[config.mk]
export PLATFORM = ihp-sg13g2
export DESIGN_NAME = clk_rst_manager
export DESIGN_NICKNAME = d
export VERILOG_FILES = /design/src/rtl/clk_rst_manager.sv
export SDC_FILE = /design/constraint.sdc
export NUM_CORES = 1
export LEC_CHECK = 0
export ABC_AREA = 0
export CORE_ASPECT_RATIO = 1.4
export CORE_MARGIN = 35
export CORE_UTILIZATION = 60
export CTS_CLUSTER_SIZE = 4
export DETAILED_ROUTE_END_ITERATION = 10
export DONT_BUFFER_PORTS = 1
export GPL_TIMING_DRIVEN = 0
export HOLD_SLACK_MARGIN = 0.08
export PLACE_DENSITY_LB_ADDON = 0.25
export REMOVE_ABC_BUFFERS = 1
export SLEW_MARGIN = 20
export SYNTH_ARGS = -nofsm -noshare
export SYNTH_HDL_FRONTEND = slang
export SYNTH_SLANG_ARGS = --single-unit
[constraint.sdc]
create_clock -name clock_in -period 2.3 [get_ports clock_in]
set_input_delay 0.46 -clock clock_in [delete_from_list [all_inputs] [get_ports clock_in]]
set_output_delay 0.46 -clock clock_in [all_outputs]
set_load 0.05 [all_outputs]
[src/rtl/clk_rst_manager.sv]
`default_nettype none
// ============================================================================
// Module      : clk_rst_manager
// Description : Reset sequencer and fractional clock-enable generator that
//               sits behind the iCE40 PLL wrapper in the PLL output domain.
//               - Holds rst_out high until the double-flopped PLL lock has
//                 stayed high for LOCK_WAIT consecutive cycles.
//               - Produces NUM_CH DDS-style one-cycle enable strobes.
//                 Each strobe's rate is f_clk * inc / 2^ACC_W, and inc is
//                 programmable at runtime.
//               - Drops back into reset and sets the sticky lock_lost flag
//                 if lock is lost while running.
//
// Optional feature macro: CLKGEN_PHASE_RESET_EN
//               When defined, a cfg_wr to channel n also clears acc[n] on
//               the same edge, giving a deterministic phase after every
//               rate change. When undefined, rate changes are
//               phase-continuous.
//
// Ports:
//   clock_in   in   1       PLL output clock (only clock)
//   reset      in   1       synchronous, active-high
//   pll_locked in   1       PLL lock, asynchronous to clock_in
//   cfg_wr     in   1       increment register write strobe
//   cfg_sel    in   SEL_W   channel select (out-of-range writes ignored)
//   cfg_inc    in   ACC_W   new increment value
//   rst_out    out  1       system reset, active-high
//   sys_ready  out  1       high only in RUN
//   ce         out  NUM_CH  one-cycle clock-enable strobes
//   lock_lost  out  1       sticky: lock dropped while in RUN
//
// Revision    : 1.0 - initial release
// ============================================================================
module clk_rst_manager #(
    parameter int               NUM_CH    = 2,
    parameter int               ACC_W     = 16,
    parameter int               LOCK_WAIT = 1024,
    parameter logic [ACC_W-1:0] INC_INIT  = 16'h6B6B
) (
    input  logic                                      clock_in,
    input  logic                                      reset,
    input  logic                                      pll_locked,
    input  logic                                      cfg_wr,
    input  logic [((NUM_CH > 1) ? $clog2(NUM_CH) : 1)-1:0] cfg_sel,
    input  logic [ACC_W-1:0]                          cfg_inc,
    output logic                                      rst_out,
    output logic                                      sys_ready,
    output logic [NUM_CH-1:0]                         ce,
    output logic                                      lock_lost
);

    localparam int c_SEL_W = (NUM_CH > 1) ? $clog2(NUM_CH) : 1;
    localparam int c_CNT_W = $clog2(LOCK_WAIT) + 1;
    localparam logic [c_CNT_W-1:0] c_CNT_LAST = c_CNT_W'(LOCK_WAIT - 1);

    typedef enum logic [1:0] {
        S_WAIT_LOCK = 2'd0,
        S_STABLE    = 2'd1,
        S_RUN       = 2'd2
    } state_t;

    state_t               state_q;
    logic                 sync1_q;
    logic                 lock_s_q;
    logic [c_CNT_W-1:0]   cnt_q;
    logic                 rst_out_q;
    logic                 sys_ready_q;
    logic                 lock_lost_q;

    // ------------------------------------------------------------------------
    // Lock synchroniser and reset-release FSM. The outputs are registered
    // on the transition edge, so they change in the first cycle of the
    // new state.
    // ------------------------------------------------------------------------
    always_ff @(posedge clock_in) begin
        if (reset) begin
            sync1_q     <= 1'b0;
            lock_s_q    <= 1'b0;
            state_q     <= S_WAIT_LOCK;
            cnt_q       <= '0;
            rst_out_q   <= 1'b1;
            sys_ready_q <= 1'b0;
            lock_lost_q <= 1'b0;
        end else begin
            sync1_q  <= pll_locked;
            lock_s_q <= sync1_q;
            case (state_q)
                S_WAIT_LOCK: begin
                    cnt_q <= '0;
                    if (lock_s_q) begin
                        state_q <= S_STABLE;
                    end
                end
                S_STABLE: begin
                    if (!lock_s_q) begin
                        state_q <= S_WAIT_LOCK;
                        cnt_q   <= '0;
                    end else if (cnt_q == c_CNT_LAST) begin
                        state_q     <= S_RUN;
                        cnt_q       <= '0;
                        rst_out_q   <= 1'b0;
                        sys_ready_q <= 1'b1;
                    end else begin
                        cnt_q <= cnt_q + 1'b1;
                    end
                end
                S_RUN: begin
                    if (!lock_s_q) begin
                        state_q     <= S_WAIT_LOCK;
                        rst_out_q   <= 1'b1;
                        sys_ready_q <= 1'b0;
                        lock_lost_q <= 1'b1;
                    end
                end
                default: begin
                    state_q     <= S_WAIT_LOCK;
                    cnt_q       <= '0;
                    rst_out_q   <= 1'b1;
                    sys_ready_q <= 1'b0;
                end
            endcase
        end
    end

    assign rst_out   = rst_out_q;
    assign sys_ready = sys_ready_q;
    assign lock_lost = lock_lost_q;

    // Accumulate only while staying in RUN. On the edge that leaves RUN,
    // the accumulators clear and ce is not raised, so no strobe
    // appears once rst_out has reasserted.
    logic w_run_en;
    assign w_run_en = (state_q == S_RUN) && lock_s_q;

    // ------------------------------------------------------------------------
    // Per-channel phase accumulators
    // ------------------------------------------------------------------------
    generate
        for (genvar n = 0; n < NUM_CH; n++) begin : g_ch
            logic [ACC_W-1:0] acc_q;
            logic [ACC_W-1:0] acc_d;
            logic [ACC_W-1:0] inc_q;
            logic [ACC_W-1:0] inc_d;
            logic             ce_q;
            logic             ce_d;
            logic             w_wr;
            logic [ACC_W:0]   w_sum;

            // A select value that has no matching channel matches no
            // generate instance, so that write is dropped.
            assign w_wr  = cfg_wr && (cfg_sel == c_SEL_W'(n));
            assign w_sum = {1'b0, acc_q} + {1'b0, inc_q};

            always_comb begin
                // The write lands in inc_q at this edge. This cycle's
                // addition still uses the old increment.
                inc_d = w_wr ? cfg_inc : inc_q;
                acc_d = '0;
                ce_d  = 1'b0;
                if (w_run_en) begin
                    acc_d = w_sum[ACC_W-1:0];
                    ce_d  = w_sum[ACC_W];
`ifdef CLKGEN_PHASE_RESET_EN
                    if (w_wr) begin
                        acc_d = '0;
                    end
`endif
                end
            end

            always_ff @(posedge clock_in) begin
                if (reset) begin
                    acc_q <= '0;
                    inc_q <= INC_INIT;
                    ce_q  <= 1'b0;
                end else begin
                    acc_q <= acc_d;
                    inc_q <= inc_d;
                    ce_q  <= ce_d;
                end
            end

            assign ce[n] = ce_q;
        end
    endgenerate

endmodule
`default_nettype wire
# Word-level counts from Yosys, hierarchy flattened
# Cells that the tools add are included.
[op_classes]
addsub = 3
n_reduce_logical = 8
n_bitwise = 4
muxes = 16
n_eq_ne = 8
[ops]
columns = ["cell", "n"]
rows = [
  ["16-bit by 16-bit adder with 17-bit output", 2],
  ["11-bit 2-to-1 mux", 2],
  ["11-bit case mux with 2 select lines", 1],
  ["11-bit by 1-bit adder with 11-bit output, second input constant", 1],
  ["11-bit by 10-bit == test with 1-bit output, second input constant", 1],
  ["2-bit 2-to-1 mux", 4],
  ["2-bit != test, second input constant", 4],
  ["1-bit 2-to-1 mux", 6],
  ["1-bit case mux with 3 select lines", 2],
  ["2-bit case mux with 3 select lines", 1],
  ["1-bit inverter", 4],
  ["4-bit AND reduction", 1],
  ["1-bit logical AND", 3],
  ["3-bit != test, second input constant", 1],
  ["3-bit AND reduction", 1],
  ["2-bit by 1-bit == test with 1-bit output, second input constant", 1],
  ["2-bit == test, second input constant", 1],
  ["2-bit zero test", 1],
  ["2-bit AND reduction", 1],
  ["2-bit OR reduction", 1],
]
[totals]
wordCells = 52
output_inout_bits = 5
ff_bits = 84
inputBits = 21

# Logic depth before layout (Yosys ltp)
# Gate-level depths: netlist of the first run.
[depth]
ltp_word = 4
ltp_mapped = 12
mapped_depth_nobuf = 10

# Worst setup path before layout of the first run
# Ideal clock, no wire load.
[synth_timing]
path_type = "register -> register"
start = "register g_ch[1].inc_q[2]"
end = "register g_ch[1].ce_q"
path_buffers = 1
slack_ns = 0.498
t_required_ns = 2.174
setup_ns = 0.126
t_arrival_ns = 1.677
synth_period_minus_slack_ns = 1.802
stages_incl_launch_ff = 12
cell_sequence = "dfrbpq_1 -> or2_1 -> and2_1 -> a221oi_1 -> a221oi_1 -> o21ai_1 -> a221oi_1 -> buf_4 -> o21ai_1 -> and4_2 -> a22oi_1 -> nand3b_1"
[synth_between]
elab_chain_len = 1
[synth_rtl]
columns = ["element", "line_no", "rtl"]
rows = [
  ["start: declaration", "142", "logic [ACC_W-1:0] inc_q;"],
  ["start signal: assignment", "178", "inc_q <= inc_d;"],
  ["16-bit by 16-bit adder with 17-bit output", "152", "assign w_sum = {1'b0, acc_q} + {1'b0, inc_q};"],
  ["end signal: assignment", "175", "ce_q <= 1'b0;"],
  ["end signal: assignment", "179", "ce_q <= ce_d;"],
  ["end: declaration", "144", "logic ce_q;"],
]
# Every way passes these cells.
# A chain may end at the register's enable or synchronous reset.

# Worst setup path in the final report of the first run
[layout_timing]
start = "register g_ch[1].inc_q[1]"
end = "register g_ch[1].ce_q"
# Same word-level chain as after synthesis.

==> impl.org, run 1 <==
** Place
- Prior to clock tree synthesis, the placed netlist has a worst setup slack of 0.1083 ns.
- Detailed placement finished with a half-perimeter wire length of 11.00 mm.
- PortBufs :: 0
- Placement Cell Area :: 9197 µm²
- At the end of routability-driven placement, the weighted congestion stood at 0.4759.

** Floorplanning
- The design received a total of 0 well taps at floorplan.
- Overall die height :: 212.6 µm
- Die extent in x :: 171.9 µm
- Core ar. :: 13850 µm²
- The die covers 36540 µm².
- In this run the core area contains 36 standard-cell rows.
- Number of I/O pins :: 26
- Initial Util :: 62.96%

** Clock network
- The number of hold buffers added after CTS was 0.
- After clock tree synthesis, the repair step resized 0 gates.
- The H-tree was split into 4 levels.
- The clock net in this run drives a total of 84 sinks.
- Number of buffers created by CTS :: 17
- Clock tree from TritonCTS :: done
- Buffers inserted during post-CTS setup optimization :: 0
- Cell chosen for the clock root :: sg13g2_buf_4
- Clock Latency Late Sink :: 0.34 ns
- No sink is reached through more buffers than the 2 on the longest clock path.
- After clock tree synthesis, the clock-pin slew on the worst setup and hold paths is 0.04 ns.

** Cells and area
- 0 antenna diodes ended up in the layout.
- Fraction of final layout cells sized beyond drive strength 1 :: 2.915%
- Final-stage net count :: 697
- After routing the design area is 9663 µm².
- Layout Area Growth over Synthesis :: 10.84%

** STA
- Post-route minimum period :: 2.127 ns
- Final hold viol count :: 0
- The number of max-fanout violations in the final report is 1.
- Based on the critical path, the design can be clocked at up to 470.2 MHz.
- Across the routed clock network, the largest skew measured is 0.007233 ns.
- Fin worst setup slack :: 0.1733 ns
- Final setup vio count :: 0
- Total count of max-transition violations in the final report :: 0
- Final total negative setup slack :: 0 ns
- Tightest slew margin relative to the limit :: 82.37%
- For the pin with the worst max-slew slack, the measured transition is 0.4421 ns.
- Final period util :: 92.46%

** Min path
- The startpoint identified for the worst hold timing path is reset.
- Hold EP :: g_ch[0].inc_q[7]
- Number of cells traversed by the worst hold path :: 1
- Worst min path class :: in -> reg

** Route
- Routed length on Metal3 :: 5.063 mm
- Once detail routing completed, the nets flagged for antenna violations numbered 0.
- Number of detailed-route iterations in the first pass :: 4
- Signal routing reaches up to Metal5.
- Dividing the detail-routed wire length by the instance count gives 20.59 µm.
- For this block, wires on Metal2 add up to 8.487 mm.
- Vias per cell :: 5.933
- Summing over every cut layer, the via total after detailed routing is 4070.
- Residual DRC count :: 0
- Total Wirelength :: 14.13 mm
- After the first detailed-routing iteration, the DRC count stood at 234.
- In the detailed route, the total length drawn on Metal4 is 564 µm.

** Global route
- Global-route wire length before repair :: 22.48 mm
- Remaining global-route overflow :: 0
- The initial antenna violation count is 0.
- Global routing consumed, over all layers together, 5.286% of the routing resources.
- Largest net degree at the start of global routing :: 31
- Number of global-route vias before repair :: 3723

** Synthesis
- Synth Register Bits :: 84
- Avg Cell Area, Syn :: 14.80 µm²
- Unique masters post-synth :: 29
- The synthesized design devotes to its leading area cell type 47.20% of total area.
- Sequential area share after synthesis :: 47.20%
- By count the netlist is led by sg13g2_nand2_1, sg13g2_dfrbpq_1, sg13g2_nor2_1, sg13g2_a21oi_1, sg13g2_nand3_1.
- sg13g2_dfrbpq_1 takes more of the synthesized area than any other cell.
- Dominant cells by area after synthesis :: sg13g2_dfrbpq_1, sg13g2_nand2_1, sg13g2_xnor2_1, sg13g2_nor2_1, sg13g2_a21oi_1
- Leading cell type by number of instances after synthesis :: sg13g2_nand2_1
- Post-synthesis instance total :: 589
- For this run, the number of Yosys warnings is 1.
- Among all flip-flop cells after synthesis, the most frequent one is sg13g2_dfrbpq_1.
- After synthesis the cells add up to 8718 µm².

** Worst setup path
- Data on the critical path is required at its endpoint by 2.52 ns.
- In this run the worst setup path begins at g_ch[1].inc_q[1].
- Max stage delay on crit path :: 0.31 ns
- Worst flop-to-flop path startpoint :: g_ch[1].inc_q[1]
- In this run the critical register-to-register path is captured at g_ch[1].ce_q.
- Critical setup path kind :: reg -> reg
- Measured in cells, the most critical reg-to-reg path has a length of 11.
- The number of buffers and inverters on the critical path is 1.
- Critical path fanouts, max :: 5
- Reg2Reg Setup Slack :: 0.17 ns
- Data arrival time of the worst path :: 2.35 ns
- Number of stages on the worst setup path :: 11
- Crit path max-delay cell type :: sg13g2_a221oi_1
- Critical Path Start Type :: flop
- The worst setup path is captured at a flop.
- Cell family with the largest share of critical-path delay :: compound AO/OA/AOI/OAI gates
- Critical path, cell by cell :: nor2_2 -> o21ai_1 -> a221oi_1 -> a221oi_1 -> o21ai_1 -> a221oi_1 -> buf_2 -> o21ai_1 -> and4_2 -> a22oi_1 -> nand3b_1

** Status
- Violated checks :: max-fanout violations
- Outcome :: complete, but fails checks

** Pwr
- IR analysis of the VDD net gives a maximum drop of 0.003311 V.
- Areal power density over the cells :: 315.5 nW/µm²
- For this design the static power due to leakage is 307.7 nW.
- Summing internal, switching and leakage power gives 3.049 mW.

** Flow run
- Number of max-cap violations :: 0
where the power goes:
part           switching (mW)  internal (mW)
Combinational          0.0727         0.0448
Clock                   0.387          0.541
Sequential             0.0260           1.98
Total                   0.485           2.56
cell type report:
class,count,area (µm²)
Multi-Input combinational cell,447,4211
Fill cell,670,4184
Inverter,20,108.9
Clock inverter,12,65.32
Sequential cell,84,4115
Timing Repair Buffer,22,161.5
Clock buffer,17,391.9
Tie cell,84,609.6
cells by family after synthesis:
group / count (synthesis) / share of synthesized area [%]
AOI/OAI and AO/OA: 113 / 12.90
DFF: 84 / 47.20
and+or+nand+nor: 286 / 27.41
xor gates and xnor gates: 48 / 7.992
other: 1 / 0.08325
buffers and inverters: 57 / 4.412
worst reg2reg max path: cells and delay by family, from the launching register on:
family | cells | stage delay [ns]
AO/OA/AOI/OAI | 7 | 1.24
AND/OR/NAND/NOR | 3 | 0.42
flip-flops | 1 | 0.22
buffers and inverters | 1 | 0.13
registers in the layout (all words and copies together), names as in the netlist:
name / cells
cnt_q: 11
g_ch.acc_q: 32
g_ch.ce_q: 2
g_ch.inc_q: 32
lock_lost: 1
lock_s_q: 1
rst_out: 1
state_q: 2
sync1_q: 1
sys_ready: 1
per-layer routing:
layer,vias up,track usage [%]
Metal3,112,6.907
Metal5,-,0
Metal2,1809,15.06
Metal4,3,0
Metal1,2146,-
cell usage in the layout (no fill, tap or decap), types with 10 or more instances in the layout:
cell             count
sg13g2_nand3_1      40
sg13g2_xor2_1       11
sg13g2_buf_8        16
sg13g2_a21oi_1      49
sg13g2_xnor2_1      37
sg13g2_buf_1        21
sg13g2_nor3_1       17
sg13g2_nor2_1       68
sg13g2_a22oi_1      14
sg13g2_and2_1       14
sg13g2_inv_1        32
sg13g2_tiehi        84
sg13g2_nand2_1      95
sg13g2_nor2b_1      11
sg13g2_a21o_1       10
sg13g2_o21ai_1      33
sg13g2_dfrbpq_1     84
worst max-delay path by stage:
stage                              to  slack [ns]
global route             g_ch[1].ce_q      -0.001
finish                   g_ch[1].ce_q        0.17
CTS                 g_ch[1].acc_q[13]        0.09
floorplan           g_ch[1].acc_q[13]        0.47
global placement    g_ch[1].acc_q[13]        0.16
detailed placement  g_ch[1].acc_q[13]        0.11
stage by stage:
step / instances / hold slack (ns) / util, %
3_3_place_gp: 635 / 0.2484 / 65.32
5_1_grt: 686 / 0.1468 / 69.79
4_1_cts: 685 / 0.1664 / 69.72
2_1_floorplan: 635 / 0.2432 / -
3_5_place_dp: 656 / 0.2556 / 66.42
6_report: 686 / 0.1710 / 69.79
No activity file was read; power rests on OpenSTA's default activity.
==> run 2, diff against run 1 <==
BUFFER_PORTS_ARGS = -buffer_cell sg13g2_buf_2   (was unset)
DONT_BUFFER_PORTS = unset   (was 1)
==> impl.org, run 2 (synthesis gave the netlist of run 1 again) <==
** Status
- Outcome: complete, but fails checks (unchanged).
- Violated checks: max-fanout violations (unchanged).

** Floorplanning
- Tap Count :: 0 (unchanged)
- The die area is 36540 µm² (unchanged).
- The starting density of the core was 62.96% (unchanged).
- Cell Rows :: 36 (unchanged)
- Number of I/O pins :: 26 (unchanged)
- Die extent in x :: 171.9 µm (unchanged)
- The core area is 13850 µm² (unchanged).
- The vertical extent of the die came to 212.6 µm (unchanged).

** Clock network
- The register clock-pin slew on the reported worst setup and hold paths is 0.04 ns (about the same).
- Cell chosen for the clock root :: sg13g2_buf_4 (unchanged)
- Clock tree from TritonCTS :: done (unchanged)
- Clock Latency Late Sink :: 0.34 ns (about the same)
- The buffer depth of the longest clock path is 2 (unchanged).
- The count of H-tree levels built during CTS is 4 (unchanged).
- Hold buffer count at CTS :: 0 (unchanged)
- Clock Sink Count :: 84 (unchanged)
- The clock buffer count from CTS is 17 (unchanged).

** Global route
- The initial antenna violation count came to 0 (unchanged).
- Number of global-route vias before repair :: 3954 (was 3723)
- The final global-route overflow total is 0 (unchanged).
- Global-route wire length before repair :: 23.77 mm (was 22.48 mm)
- The global-route usage over all layers was 5.593% (was 5.286%).
- Largest net degree at the start of global routing :: 17 (was 31)

** Route
- ANT nets after route :: 0 (unchanged)
- Total Wirelength :: 14.77 mm (was 14.13 mm)
- The detailed-router iteration count before antenna repair is 4 (unchanged).
- The average via count per standard cell is 5.866 (was 5.933).
- Count of routing violations after the opening detailed-route iteration :: 285 (was 234)
- The number of remaining DRC errors is 0 (unchanged).
- The average routed wire per standard cell came to 20.54 µm (was 20.59 µm).
- Number of vias in the routed layout :: 4218 (was 4070)

** Worst setup path
- Data arrival time of the worst path :: 2.32 ns (was 2.35 ns)
- The slowest cell on the critical path was sg13g2_a221oi_1 (unchanged).
- Critical Path Start Type :: flop (unchanged)
- The buffering stage count on the worst path with inverters included is 1 (unchanged).
- The highest net fanout along the worst path was 5 (unchanged).
- Data required, critical path :: 2.52 ns (about the same)
- Max stage delay on crit path :: 0.30 ns (was 0.31 ns)
- Critical path, cell by cell: nor2_2 -> o21ai_1 -> a221oi_1 -> a221oi_1 -> o21ai_1 -> a221oi_1 -> buf_2 -> o21ai_1 -> and4_2 -> a22oi_1 -> nand3b_1 (unchanged).
- Worst R2R Path Depth :: 11 (unchanged)
- Cell family with the largest share of critical-path delay :: compound AO/OA/AOI/OAI gates (unchanged)
- Critical setup path kind :: reg -> reg (unchanged)
- The endpoint kind of the worst setup timing path is a flop (unchanged).
- Reg2Reg Setup Slack :: 0.19 ns (was 0.17 ns)
- Worst flop-to-flop path startpoint :: g_ch[1].inc_q[1] (unchanged)
- The reg-to-reg endpoint is g_ch[1].ce_q (unchanged).

** STA
- The final cycle utilization of the critical path is 91.55% (was 92.46%).
- The number of failing setup endpoints in the final timing report is 0 (unchanged).
- Post-route minimum period :: 2.106 ns (was 2.127 ns)
- The final number of max-transition violations came to 0 (unchanged).
- Final hold slack :: 0.2639 ns (was 0.1710 ns)
- The number of max-fanout violations in the final report came to 1 (unchanged).
- Tightest slew margin relative to the limit :: 83.15% (was 82.37%)
- Worst-case clock skew :: 0.002660 ns (was 0.007233 ns)
- Setup repair after global routing left no endpoint under its margin.
- Slew of the pin with the lowest slew margin :: 0.4226 ns (was 0.4421 ns)
- Final hold viol count :: 0 (unchanged)
- Maximum achievable frequency :: 474.9 MHz (was 470.2 MHz)
- Final total negative setup slack :: 0 ns (unchanged)

** Pwr
- The switching portion of total power came to 16.22% (was 15.92%).
- The peak supply drop is 0.003014 V (was 0.003311 V).
- The net load switching power is 498.0 µW (was 485.5 µW).
- The power after layout came to 3.071 mW (was 3.049 mW).
- Flop pwr share :: 65.2% (was 65.7%)
- The internal power contribution came to 2.573 mW (was 2.563 mW).
- Share of total power in combinational logic :: 4.5% (was 3.9%)
- The leakage power total is 288.3 nW (was 307.7 nW).
- Share of power burned in the clock network :: 30.3% (was 30.4%)
- Areal power density over the cells :: 308.7 nW/µm² (was 315.5 nW/µm²)

** Place
- The final RePlAce weighted congestion is 0.4786 (was 0.4759).
- PortBufs :: 25 (was 0)
- The detailed placement HPWL came to 11.52 mm (was 11.00 mm).

** Cells and area
- Fraction of final layout cells sized beyond drive strength 1 :: 6.259% (was 2.915%)
- Antenna Cells :: 0 (unchanged)
- Layout Area Growth over Synthesis :: 14.11% (was 10.84%)
- Highest-count cells in the layout ignoring fill and taps :: sg13g2_nand2_1, sg13g2_dfrbpq_1, sg13g2_tiehi (unchanged)
- The filler cell count is 666 (was 670).
- Largest registers: g_ch.acc_q: 32 flops, g_ch.inc_q: 32 flops, cnt_q: 11 flops (unchanged).
- The most common cell after layout, fill and taps aside is sg13g2_nand2_1 (unchanged).
- Final-stage net count :: 730 (was 697)

** Min path
- Startpoint of the lowest-slack hold path :: sync1_q (was reset)
- The worst hold path stage count is 1 (unchanged).
- Worst min path class :: reg -> reg (was in -> reg)
- The endpoint of the worst hold-timing path is lock_s_q (was g_ch[0].inc_q[7]).

** Flow run
- The number of max-capacitance violations reported came to 0 (unchanged).
-- run 2: changes by cell type in the layout (fill, tap and decap cells not counted) --
cell,before,now
sg13g2_buf_1,21,29
sg13g2_buf_2,1,26
-- run 2: power groups by stage --
| stage | clock network [mW] | logic [mW] | registers [mW] |
|---|---|---|---|
| after global placement | 0 | 0.122 | 2.02 |
| final | 0.929 | 0.138 | 2.00 |
| after floorplan | 0 | 0.0919 | 2.02 |
| after CTS | 0.952 | 0.136 | 2.00 |
| after global routing | 1.01 | 0.155 | 2.01 |
| after detailed placement | 0 | 0.134 | 2.02 |
-- run 2: timing repair --
item                                   4_1_cts  5_1_grt
gates resized for setup                      0        0
setup buffers                                0        5
endpoints found under the hold margin        0        0
setup endpoints to repair                    0        5
-- run 2: metal layers --
layer | GRT usage (%) | up-vias | routed length [µm]
Metal5 | 0 | - | 0
Metal4 | 0.4345 | 0 | 1060
Metal3 | 7.322 | 167 | 5228
Metal2 | 15.48 | 1839 | 8477
Metal1 | - | 2212 | -
-- run 2: worst max-delay path by stage --
stage,endpoint,depth (start not counted),start
2_1_floorplan,g_ch[1].acc_q[13],10,g_ch[1].inc_q[0]
4_1_cts,g_ch[1].acc_q[14],10,g_ch[1].inc_q[0]
3_5_place_dp,g_ch[1].acc_q[13],10,g_ch[1].inc_q[0]
5_1_grt,g_ch[1].ce_q,11,g_ch[1].inc_q[1]
3_3_place_gp,g_ch[1].acc_q[15],6,reset
6_report,g_ch[1].ce_q,11,g_ch[1].inc_q[1]
-- run 2: worst register-to-register path, stage by stage, from the launching register on --
cell and delay (ns):
sg13g2_dfrbpq_1 0.23, sg13g2_nor2_2 0.09, sg13g2_o21ai_1 0.13, sg13g2_a221oi_1 0.30, sg13g2_a221oi_1 0.22, sg13g2_o21ai_1 0.21
sg13g2_a221oi_1 0.13, sg13g2_buf_2 0.13, sg13g2_o21ai_1 0.13, sg13g2_and4_2 0.24, sg13g2_a22oi_1 0.07, sg13g2_nand3b_1 0.11
-- run 2: cell type report --
| type | instances | area [µm²] | area share, % |
|---|---|---|---|
| multi-input combinational | 447 | 4211 | 42.33 |
| sequential | 84 | 4115 | 41.36 |
| tie | 84 | 609.6 | 6.128 |
| timing repair buffer | 55 | 446.3 | 4.487 |
| clock buffer | 17 | 391.9 | 3.939 |
| inverter | 20 | 108.9 | 1.094 |
| clock inverter | 12 | 65.32 | 0.6566 |
-- run 2: metrics by stage --
step           cell area [µm²]  cells  util [%]  worst slack, ns
3_5_place_dp              9453    685     68.27           0.1092
2_1_floorplan             9045    635         -           0.4746
6_report                  9948    719     71.84           0.1943
3_3_place_gp              9272    660     66.95          0.06493
4_1_cts                   9910    714     71.57          0.08934
5_1_grt                   9948    719     71.84          0.01266
